===== config.mk =====
export PLATFORM = ihp-sg13g2
export DESIGN_NAME = param_memory
export DESIGN_NICKNAME = d
export VERILOG_FILES = /design/src/rtl/param_memory.sv
export SDC_FILE = /design/constraint.sdc
export NUM_CORES = 1
export LEC_CHECK = 0
export ABC_AREA = 1
export BUFFER_PORTS_ARGS = -buffer_cell sg13g2_buf_2
export CORE_MARGIN = 30
export CORE_UTILIZATION = 40
export DETAILED_ROUTE_END_ITERATION = 12
export PLACE_DENSITY = 0.64
export SYNTH_ARGS = -nofsm -noshare
export SYNTH_HDL_FRONTEND = slang
export SYNTH_SLANG_ARGS = --single-unit

===== constraint.sdc =====
create_clock -name clk -period 1.45 [get_ports clk]
set_clock_uncertainty 0.05 [all_clocks]
set_input_delay 0 -clock clk [delete_from_list [all_inputs] [get_ports clk]]
set_output_delay 0 -clock clk [all_outputs]
set_load 0.01 [all_outputs]

===== src/rtl/param_memory.sv =====
// Parametrised synchronous RAM; shared read/write address, init pattern preloaded after reset.
// Latency: reads return rdata/rd_valid one cycle after rd_en; writes land at the request edge.
// Backpressure: none; requests while busy are dropped, otherwise every request is accepted.
//
// Ports:
//   clk, reset            clock and synchronous active-high reset
//   wr_en, rd_en, addr    write/read requests on a shared word address
//   wdata                 write data
//   rdata, rd_valid       registered read data and its one-cycle valid pulse
//   busy                  high while the init pattern is being written
//   addr_err              one-cycle pulse for an accepted request with addr >= DEPTH
//   par_err               parity mismatch on read, aligned with rd_valid
// Optional feature macro: MEM_PARITY_EN (stores an even-parity bit per word).
module param_memory #(
  parameter int          DW        = 8,
  parameter int          DEPTH     = 4,
  parameter int unsigned INIT_BASE = 32'hAA,
  parameter int unsigned INIT_STEP = 32'h11
) (
  input  logic                     clk,
  input  logic                     reset,
  input  logic                     wr_en,
  input  logic                     rd_en,
  input  logic [$clog2(DEPTH)-1:0] addr,
  input  logic [DW-1:0]            wdata,
  output logic [DW-1:0]            rdata,
  output logic                     rd_valid,
  output logic                     busy,
  output logic                     addr_err,
  output logic                     par_err
);

  localparam int AW = $clog2(DEPTH);
  localparam logic [AW:0]   DEPTH_W  = (AW+1)'(DEPTH);
  localparam logic [AW-1:0] LAST_PTR = AW'(DEPTH - 1);

`ifdef MEM_PARITY_EN
  localparam int MW = DW + 1;
  function automatic logic [MW-1:0] make_entry(input logic [DW-1:0] d);
    return {^d, d};
  endfunction
`else
  localparam int MW = DW;
  function automatic logic [MW-1:0] make_entry(input logic [DW-1:0] d);
    return d;
  endfunction
`endif

  typedef enum logic {INIT, READY} state_t;

  state_t          state, state_nxt;
  logic [AW-1:0]   init_ptr;
  logic [DW-1:0]   init_val;
  logic [MW-1:0]   mem [DEPTH];
  logic [MW-1:0]   rd_word;
  logic            in_range;
  logic            rd_acc;
  logic            wr_acc;

  // FSM: INIT walks init_ptr over every word once, then READY until reset.
  always_ff @(posedge clk) begin
    if (reset) begin
      state    <= INIT;
      init_ptr <= '0;
    end else begin
      state <= state_nxt;
      if (state == INIT) init_ptr <= init_ptr + 1'b1;
    end
  end

  always_comb begin
    state_nxt = state;
    busy      = 1'b0;
    case (state)
      INIT: begin
        busy = 1'b1;
        if (init_ptr == LAST_PTR) state_nxt = READY;
      end
      READY: state_nxt = READY;
      default: state_nxt = INIT;
    endcase
  end

  // Pattern arithmetic is done in DW bits so it wraps mod 2^DW.
  assign init_val = DW'(INIT_BASE) + DW'(INIT_STEP) * DW'(init_ptr);

  // Address decode only matters for non-power-of-2 depths.
  assign in_range = {1'b0, addr} < DEPTH_W;
  assign rd_acc   = (state == READY) && rd_en;
  assign wr_acc   = (state == READY) && wr_en;
  assign rd_word  = in_range ? mem[addr] : '0;

  // Storage has no reset; the init FSM rewrites every word after reset.
  // Nonblocking write gives read-before-write on a same-address collision.
  always_ff @(posedge clk) begin
    if (!reset) begin
      if (state == INIT) begin
        mem[init_ptr] <= make_entry(init_val);
      end else if (wr_en && in_range) begin
        mem[addr] <= make_entry(wdata);
      end
    end
  end

  always_ff @(posedge clk) begin
    if (reset) begin
      rdata    <= '0;
      rd_valid <= 1'b0;
      addr_err <= 1'b0;
    end else begin
      rd_valid <= rd_acc;
      addr_err <= (rd_acc || wr_acc) && !in_range;
      if (rd_acc) rdata <= rd_word[DW-1:0];
    end
  end

`ifdef MEM_PARITY_EN
  always_ff @(posedge clk) begin
    if (reset) begin
      par_err <= 1'b0;
    end else begin
      par_err <= rd_acc && in_range && ((^rd_word[DW-1:0]) != rd_word[DW]);
    end
  end
`else
  assign par_err = 1'b0;
`endif

endmodule


* Word-level counts from Yosys, hierarchy flattened
Memory sizes are Yosys's and may differ from the RTL's. A register that Yosys moved wholly into a read port is not among the register bits.
Index checks and enable logic that the tools add are counted.
** Storage, ports and cells
- Flip-flop bits (word level) :: 4
- Bits in writable memories :: 32
- Input bits :: 14
- Output and inout port bits :: 12
- Logic and storage cells :: 23
- Memories kept :: 1
** Operators by class
- Add/sub/neg operators :: 2
- $mul :: 1
- Equality and inequality tests :: 1
- Mux-type cells :: 12
- Bitwise operators :: 1
- Reductions and logical operators :: 2
** Memories
- mem :: words 4, bits a word 8, read ports 1, clocked after Yosys merged registers in 1, wr ports 1, line 54 : logic [MW-1:0] mem [DEPTH];
** Operators by type and width (number)
- $mux 1 :: 9
- $add 8x7->8 const A :: 1
- $mux 8 :: 1
- $reduce_or 8->1 :: 1
- $mul 5x2->7 const A :: 1
- $add 2x1->2 const B :: 1
- $eq 2x2->1 const B :: 1
- $mux 2 :: 1
- $pmux 1 s2 :: 1
- $logic_and 1x1->1 :: 1
- $not 1->1 :: 1

* Depth between registers and ports, before layout
Gate-level depths: netlist of run 1.
- Word-level depth :: 6
- Gate-level depth with buffers :: 9
- Depth with buffers taken out :: 7

* Worst setup path before layout of run 1
No wires, ideal clock.
- Kind :: reg-to-reg
- Start :: register state
- End :: memory mem[2][0] (netlist name)
- Setup time :: 118 ps
- Arrival :: 914 ps
- Required time :: 1282 ps
- Slack :: 368 ps
- Cell stages (with the launch flop) :: 8
- Path buffers :: 1
- Clock period less this slack :: 1082 ps
- Cells stage by stage :: dfrbpq_1 > nand2_2 > nor2b_2 > nor2b_2 > nor3_2 > buf_8 > nand3_1 > nand2_1
** On the way
- Word-level cells in the longest chain between the ends :: 5
- Elaborated cells between the ends (all ways) :: 10
- Classes of those cells :: 9 x mux; 1 x reduce/logical
** Ends and longest elaborated chain
- start: declaration :: line 51 : state_t state, state_nxt;
- start signal: assignment :: line 66 : state <= state_nxt;
- $mux 1 :: line 97 : if (state == INIT) begin
- $mux 1 :: line 96 : if (!reset) begin
- $mux 1 (implied by the code) :: line 100 : mem[addr] <= make_entry(wdata);
- $reduce_or 8->1 (no line)
- $mux 8 (no line) (tied with other cells)
- end: declaration :: line 54
Several ways; a longest one is shown, not always the timed one.

* Worst setup path in the final report of run 1
- Start :: register state
- End :: memory mem[2][3] (netlist name)
Same word-level chain as after synthesis.

==> results of run 1 <==
==> power by group <==
part           internal, mW  switching, mW  total, mW
registers              2.08          0.102       2.18
clock network         0.236          0.274      0.511
logic                 0.232          0.301      0.532
==> through the flow <==
stage / cells / cell area [um^2] / hold slack, ns
detailed placement: 354 / 4670 / 0.127
finish: 377 / 4930 / 0.0859
floorplan: 326 / 4490 / 0.00272
CTS: 369 / 4850 / 0.0705
global placement: 354 / 4670 / 0.126
global route: 377 / 4930 / 0.0737
==> cells by family after synthesis <==
kind of cell | Yosys count | synth area share
AOI/OAI and AO/OA | 43 | 0.0969
and+or+nand+nor | 156 | 0.310
buffers and inverters | 37 | 0.0735
DFF | 44 | 0.517
other | 2 | 0.00348
==> final cells by class <==
cell class | count | share of cell area
sequential | 44 | 0.437
timing repair buffer | 53 | 0.0939
inverter | 22 | 0.0258
tie | 46 | 0.0677
clock buffer | 9 | 0.0265
clock inverter | 4 | 0.00442
multi-input combinational | 199 | 0.344
==> state kept, by name, indices dropped and copies added, names as in the netlist <==
name      cells
state         1
rdata         8
init_ptr      2
mem          32
rd_valid      1
==> timing repair <==
item	4_1_cts	5_1_grt
setup endpoints to repair	0	22
hold buffers	2	0
endpoints found under the hold margin	4	0
setup buffers	0	8
==> Yosys cell counts (all sizes together), types with 2 or more instances <==
cell / count
nand2: 86
dfrbpq: 44
nand3: 35
o21ai: 24
inv: 22
nand2b: 18
buf: 15
a21oi: 11
a22oi: 8
and2: 8
nor3: 4
nor2b: 3
nor2: 2
==> worst max-delay path: stages (launching register included) <==
cell and delay (ns):
dfrbpq_1 0.25, nand2_2 0.08, nor2b_2 0.17, nor2b_2 0.07, nor3_2 0.21, buf_1 0.22
nand3_1 0.12, nand2_1 0.06
==> routing by layer <==
metal	wire, um	share of wire	up-vias
Metal4	210	0.026	0
Metal3	3640	0.46	43
Metal5	0	0	-
Metal1	-	-	1084
Metal2	4080	0.51	849
==> path summary, 6_finish.rpt <==
check             cells past startpoint                start             endpoint
setup / recovery                      7     state$_SDFF_PP0_  mem[2][3]$_DFFE_PP_
hold / removal                        4             wdata[3]  mem[0][3]$_DFFE_PP_
setup reg to reg                      7     state$_SDFF_PP0_  mem[2][3]$_DFFE_PP_
hold reg to reg                       2  mem[0][4]$_DFFE_PP_  mem[0][4]$_DFFE_PP_
==> flow_metrics.py, run 1 <==
metrics = {
    "status": {
        "status": "finished, final reports clean",
    },
    "layout": {
        "drive_gt1_frac": 0.125,
        "antenna_cells": 0,
        "nets": 389,
        "multiInputGateArea_um2": 1700,
        "layout_commonest_cell": "nand2_1",
        "postLayoutCoreUtil": 0.493,
        "syn_to_final_growth_pct": 18.1,
        "seq_area_um2": 2160,
        "mostFrequentLayoutCells": "81 x nand2_1, 44 x dfrbpq_1, 44 x tiehi, 35 x nand3_1, 25 x buf_2",
        "fill_cells": 605,
    },
    "floorplanning": {
        "dieArea_um2": 26300,
        "start_util": 0.417,
        "die_h_um": 162,
        "rows": 26,
        "coreArea_um2": 10000,
        "nWellTaps": 0,
        "die_w_um": 162,
        "io_pins": 26,
    },
    "synth": {
        "yosys_warnings": 1,
        "avgSynthCellArea_um2": 14.8,
        "ys_seq_elements": 44,
        "synth_cells": 282,
        "yosysTopAreaCell": "dfrbpq_1",
        "synth_top_area_share": 0.517,
        "ys_seq_area_frac": 0.517,
        "synth.cell_area_um2": 4170,
        "synthTopCellsByArea": "dfrbpq_1 52%, nand2_1 14%, nand3_1 7.6%",
        "synth_cell_types": 21,
        "synthFlopType": "dfrbpq_1",
    },
    "grt": {
        "grt_busiest_layer": "Metal2",
        "antenna_found_initial": 0,
        "use_metal3": 0.0717,
        "grtUsagemetal2": 0.102,
        "grt_overflow": 0,
        "grt_use_metal4": 0,
        "grt_usage": 0.0426,
        "grt_max_degree": 9,
        "grt_pass1_wl_um": 12300,
        "grt_pass1_vias": 1991,
    },
    "sta": {
        "worst_slack_ns": 0.0996,
        "finalSetupTns_ns": 0,
        "min_period_over_period": 0.931,
        "final_max_slew_viol_count": 0,
        "relSlewSlack": 0.869,
        "worstMarginPinSlew_ns": 0.327,
        "drv_fanout": 0,
        "rsz0062_at_grt": "false",
        "fmaxAchievable_ghz": 0.741,
        "setup_viol": 0,
        "min_period_ns": 1.35,
        "timing.final.hold_violations": 0,
    },
    "placement": {
        "port_buffers": 23,
        "place_hpwl_um": 6070,
        "dp_slack_ns": 0.0773,
        "place_congestion": 0.499,
    },
    "setup_path": {
        "rrSetupSlack_ns": 0.1,
        "required_ns": 1.51,
        "worst_setup_path_end_kind": "flop",
        "setup.worst_path.start_class": "flop",
        "crit_path_max_fanout": 8,
        "cp.arrival_ns": 1.41,
        "criticalPathCategory": "flop to flop",
    },
    "cts": {
        "clk_pin_slew_ns": 0.05,
        "cts.sinks": 44,
        "cts_made_buffers": 9,
        "root_buffer": "buf_4",
        "cts_buffer_depth": 2,
        "htreeDepth": 3,
        "cts.repair.resized": 0,
        "tritoncts": "done",
        "clk_latency_ns": 0.23,
    },
    "routing": {
        "vias": 1976,
        "wl_per_cell_um": 21.1,
        "drc": 0,
        "drt-total-wl_um": 7940,
        "drt_first_pass_iters": 4,
        "vias_per_cell": 5.24,
        "ant_nets": 0,
        "drt_iter0_drc": 116,
    },
    "worst_hold_path": {
        "holdCritPathClass": "primary input to flop",
    },
    "power_and_ir_drop": {
        "power_mw": 3.22,
        "p_leak_nw": 337,
        "peakVddDrop_mv": 7.65,
        "power_density_nw_per_um2": 653,
    },
    "job": {
        "drv_cap": 0,
    },
}
Power figures use the tool's default switching activity.
==> run 2, diff against run 1 <==
- PLACE_DENSITY: 0.64 -> 0.71
==> run 2 against run 1 <==
Net effect: sequential share of layout area up 0.37 points; worst setup slack improved by 0.024 ns; clock power barely moved; first-iteration DRC count shrank 2.6%; register-to-register slack gained 0.02 ns.
==> flow_metrics.py, run 2 (same netlist as run 1, synthesis figures left out) <==
metrics = {
    "status": {
        "status": "finished, final reports clean",
    },
    "setup_path": {
        "required_ns": 1.51,
        "cp_top_family": "simple AND/OR/NAND/NOR gates",
        "crit_path_max_fanout": 7,
        "path_depth": 7,
        "rr_worst_depth": 7,
        "critPathLaunch": "state$_SDFF_PP0_",
        "setup.worst_path.start_class": "flop",
        "worst_setup_path_end_kind": "flop",
        "cp-endpoint": "mem[0][5]$_DFFE_PP_",
        "reg2reg_to": "mem[0][5]$_DFFE_PP_",
        "cp.arrival_ns": 1.38,
        "rrSetupSlack_ns": 0.12,
        "criticalPathCategory": "flop to flop",
        "r2r_start": "state$_SDFF_PP0_",
        "slowest_delay_ns": 0.26,
        "crit_buf_inv": 1,
        "crit_top_cell": "nor2b_2",
        "crit_chain": "nand2_2 > nor2b_2 > nor2b_2 > nor3_2 > buf_1 > nand3_1 > nand2_1",
        "critical-path-slowest-cell": "dfrbpq_1",
    },
    "routing": {
        "drc": 0,
        "ant_nets": 0,
        "vias_per_cell": 5.35,
        "drt_first_pass_iters": 4,
        "wl_per_cell_um": 20.9,
        "drt_iter0_drc": 113,
        "drt-total-wl_um": 7740,
        "vias": 1985,
    },
    "sta": {
        "fmaxAchievable_ghz": 0.754,
        "timing.final.hold_violations": 0,
        "relSlewSlack": 0.886,
        "final_max_slew_viol_count": 0,
        "min_period_ns": 1.33,
        "drv_fanout": 0,
        "finalSetupTns_ns": 0,
        "setup_viol": 0,
        "worstMarginPinSlew_ns": 0.286,
        "rsz0062_at_grt": "false",
        "min_period_over_period": 0.915,
    },
    "layout": {
        "nets": 383,
        "largestRegisters": "mem: 32 flops, rdata: 8 flops, init_ptr: 2 flops",
        "top_register": "mem",
        "antenna_cells": 0,
        "drive_gt1_frac": 0.129,
        "largest_register_ffs": 32,
        "layout_commonest_cell": "nand2_1",
        "syn_to_final_growth_pct": 17.1,
        "postLayoutCoreUtil": 0.489,
        "mostFrequentLayoutCells": "81 x nand2_1, 44 x dfrbpq_1, 44 x tiehi, 35 x nand3_1, 26 x buf_2",
    },
    "floorplanning": {
        "io_pins": 26,
        "die_w_um": 162,
        "rows": 26,
        "coreArea_um2": 10000,
        "dieArea_um2": 26300,
        "nWellTaps": 0,
        "start_util": 0.417,
        "die_h_um": 162,
    },
    "grt": {
        "grt_overflow": 0,
        "grt_usage": 0.0422,
        "grt_max_degree": 9,
        "grt_pass1_vias": 2068,
        "grt_pass1_wl_um": 12500,
        "antenna_found_initial": 0,
    },
    "placement": {
        "port_buffers": 23,
        "place_hpwl_um": 6120,
        "place_congestion": 0.500,
    },
    "power_and_ir_drop": {
        "p_leak_nw": 332,
        "peakVddDrop_mv": 7.20,
        "power_density_nw_per_um2": 658,
    },
    "cts": {
        "root_buffer": "buf_4",
        "clk_pin_slew_ns": 0.05,
        "htreeDepth": 3,
        "clk_latency_ns": 0.23,
        "cts_buffer_depth": 2,
        "tritoncts": "done",
        "cts.sinks": 44,
        "cts_made_buffers": 9,
    },
    "worst_hold_path": {
        "holdCritPathClass": "primary input to flop",
    },
    "job": {
        "drv_cap": 0,
    },
}
[run 2: per-layer routing]
layer	track usage	wire (um)	part of all wire
Metal5	0	23	0.0030
Metal4	0	212	0.027
Metal3	0.0714	3520	0.45
Metal2	0.100	3980	0.51
[run 2: through the flow]
| stage | cells | instance area [um^2] | hold WS, ns | setup WS [ns] | power (mW) |
|---|---|---|---|---|---|
| floorplan | 326 | 4490 | 0.00272 | 0.368 | 2.56 |
| global placement | 354 | 4670 | 0.126 | 0.163 | 2.70 |
| detailed placement | 354 | 4670 | 0.124 | 0.128 | 2.72 |
| CTS | 369 | 4860 | 0.00573 | 0.111 | 3.23 |
| global route | 371 | 4890 | 0.0102 | 0.0342 | 3.37 |
| finish | 371 | 4890 | 0.0177 | 0.124 | 3.22 |
[run 2: cell type report]
class | count | area (um^2)
multi-input cells | 199 | 1700
inverters | 22 | 127
flip-flops and latches | 44 | 2160
clock buffers | 9 | 131
clock inverters | 4 | 21.8
fillers | 642 | 5110
repair buffers | 47 | 421
tie cells | 46 | 334
[run 2: power by group]
| part | switching [mW] | internal (mW) | total, mW |
|---|---|---|---|
| combinational | 0.299 | 0.227 | 0.526 |
| sequential | 0.104 | 2.08 | 2.18 |
| clock | 0.274 | 0.236 | 0.510 |
[run 2: worst min-delay path by stage]
stage	start	to	slack, ns	cells after the start
6_report	addr[1]	rdata[5]$_SDFFE_PP0P_	0.02	3
3_5_place_dp	rd_en	rd_valid$_SDFF_PP0_	0.12	3
3_3_place_gp	reset	state$_SDFF_PP0_	0.13	2
2_1_floorplan	reset	state$_SDFF_PP0_	0.003	1
4_1_cts	addr[1]	rdata[5]$_SDFFE_PP0P_	0.006	3
5_1_grt	addr[1]	rdata[0]$_SDFFE_PP0P_	0.01	3
[run 2: worst min-delay path, stage by stage]
cell     delay (ns)
buf_2          0.10
a22oi_1        0.10
a21oi_1        0.06
[run 2: repair_timing]
item / in CTS / in global routing
setup endpoints to repair: 0 / 10
gates resized for setup: 0 / 0
endpoints found under the hold margin: 4 / 0
hold buffers: 2 / 0
setup buffers: 0 / 2
==> run 3, diff against run 2 <==
- BUFFER_PORTS_ARGS: -buffer_cell sg13g2_buf_2 -> not set
- DONT_BUFFER_PORTS: not set -> 1
- PLACE_DENSITY: 0.71 -> 0.68
- clock period: 1.45 -> 1.3 ns (I/O delays scaled with it)
==> run 3 against run 2 <==
Net effect: the run now ends with hold timing unresolved; final cell count is 3.8% lower; fmax grew 9.9%; via count decreased by 3.3%; hold slack lost 0.027 ns; critical endpoint is now mem[1][1]$_DFFE_PP_; largest power group unchanged.
==> flow_metrics.py, run 3 (same netlist as run 1, synthesis figures left out) <==
metrics = {
    "routing": {
        "drc": 0,
        "wl_per_cell_um": 22.6,
        "drt-total-wl_um": 8060,
        "vias_per_cell": 5.38,
        "drt_iter0_drc": 150,
        "vias": 1920,
        "ant_nets": 0,
        "drt_first_pass_iters": 4,
    },
    "grt": {
        "grt_pass1_vias": 1934,
        "antenna_found_initial": 0,
        "grt_overflow": 0,
        "grt_max_degree": 24,
        "grt_usage": 0.0427,
        "grt_pass1_wl_um": 12300,
    },
    "layout": {
        "multiInputGateArea_um2": 1700,
        "seq_area_um2": 2160,
        "nets": 369,
        "largest_register_ffs": 32,
        "syn_to_final_growth_pct": 15.3,
        "top_register": "mem",
        "drive_gt1_frac": 0.0840,
        "antenna_cells": 0,
        "fill_cells": 615,
        "largestRegisters": "mem: 32 flops, rdata: 8 flops, init_ptr: 2 flops",
        "mostFrequentLayoutCells": "81 x nand2_1, 44 x dfrbpq_1, 44 x tiehi, 35 x nand3_1",
        "layout_commonest_cell": "nand2_1",
    },
    "sta": {
        "finalSetupTns_ns": 0,
        "timing.final.hold_violations": 1,
        "hold_slack_ns": -0.00929,
        "drv_fanout": 0,
        "fmaxAchievable_ghz": 0.828,
        "worstMarginPinSlew_ns": 0.242,
        "setup_viol": 0,
        "relSlewSlack": 0.904,
        "final_max_slew_viol_count": 0,
        "rsz0062_at_grt": "false",
        "min_period_ns": 1.21,
        "min_period_over_period": 0.929,
    },
    "power_and_ir_drop": {
        "peakVddDrop_mv": 6.75,
        "power_mw": 3.60,
        "power_density_nw_per_um2": 748,
        "p_leak_nw": 340,
    },
    "cts": {
        "cts_buffer_depth": 2,
        "cts_made_buffers": 9,
        "htreeDepth": 3,
        "clk_latency_ns": 0.23,
        "tritoncts": "done",
        "cts.sinks": 44,
        "clk_pin_slew_ns": 0.04,
        "root_buffer": "buf_4",
    },
    "job": {
        "drv_cap": 0,
    },
    "setup_path": {
        "crit_path_max_fanout": 7,
        "cp.arrival_ns": 1.27,
        "required_ns": 1.36,
        "worst_setup_path_end_kind": "flop",
        "setup.worst_path.start_class": "flop",
        "criticalPathCategory": "flop to flop",
    },
    "placement": {
        "place_congestion": 0.497,
        "place_hpwl_um": 5900,
        "port_buffers": 0,
    },
    "floorplanning": {
        "io_pins": 26,
        "dieArea_um2": 26300,
        "start_util": 0.417,
        "coreArea_um2": 10000,
        "rows": 26,
        "die_h_um": 162,
        "die_w_um": 162,
        "nWellTaps": 0,
    },
    "status": {
        "status": "finished with violations",
        "violations": "hold timing",
    },
    "worst_hold_path": {
        "holdCritPathClass": "primary input to flop",
    },
}
run 3: critical path, stage by stage (launching register included):
cell	delay [ns]
dfrbpq_1	0.26
nand3_1	0.17
buf_1	0.17
o21ai_1	0.23
nand3_1	0.16
nand2_1	0.06
run 3: routing by layer:
| layer | global-route usage | wire length, um | part of all wire | vias up |
|---|---|---|---|---|
| Metal1 | - | - | - | 1050 |
| Metal5 | 0 | 0 | 0 | - |
| Metal4 | 0 | 154 | 0.019 | 0 |
| Metal2 | 0.108 | 4370 | 0.54 | 830 |
| Metal3 | 0.0670 | 3530 | 0.44 | 40 |
run 3: report_power, final:
| part | internal, mW | switching, mW |
|---|---|---|
| combinational | 0.268 | 0.330 |
| sequential | 2.32 | 0.116 |
| clock | 0.264 | 0.305 |
run 3: area by class of cell:
class,instances,share of cell area
sequential,44,0.448
clock inverter,4,0.00452
timing repair buffer,33,0.0720
inverter,22,0.0264
tie,46,0.0694
clock buffer,9,0.0271
multi-input combinational,199,0.353
run 3: what timing repair did:
item | 4_1_cts | 5_1_grt
gates resized for setup | 0 | 1
hold endpoints to repair | 16 | 0
hold buffers | 7 | 0
endpoints found under the setup margin | 0 | 29
setup buffers | 0 | 6
run 3: path summary, 6_finish.rpt:
check / slack, ns / to / cells past startpoint / from
worst min-delay path: -0.009 / rdata[2]$_SDFFE_PP0P_ / 3 / addr[0]
worst max-delay path: 0.09 / mem[1][1]$_DFFE_PP_ / 5 / state$_SDFF_PP0_
worst min register to register: 0.24 / mem[1][3]$_DFFE_PP_ / 2 / mem[1][3]$_DFFE_PP_
worst max register to register: 0.09 / mem[1][1]$_DFFE_PP_ / 5 / state$_SDFF_PP0_
run 3: through the flow:
stage	setup slack, ns	cell area (um^2)	instances	utilization
after global routing	0.00164	4810	357	0.481
after global placement	0.0902	4480	331	0.448
after CTS	0.0398	4750	351	0.475
after floorplan	0.218	4490	326	-
after detailed placement	0.0587	4480	331	0.448
final	0.0928	4810	357	0.481
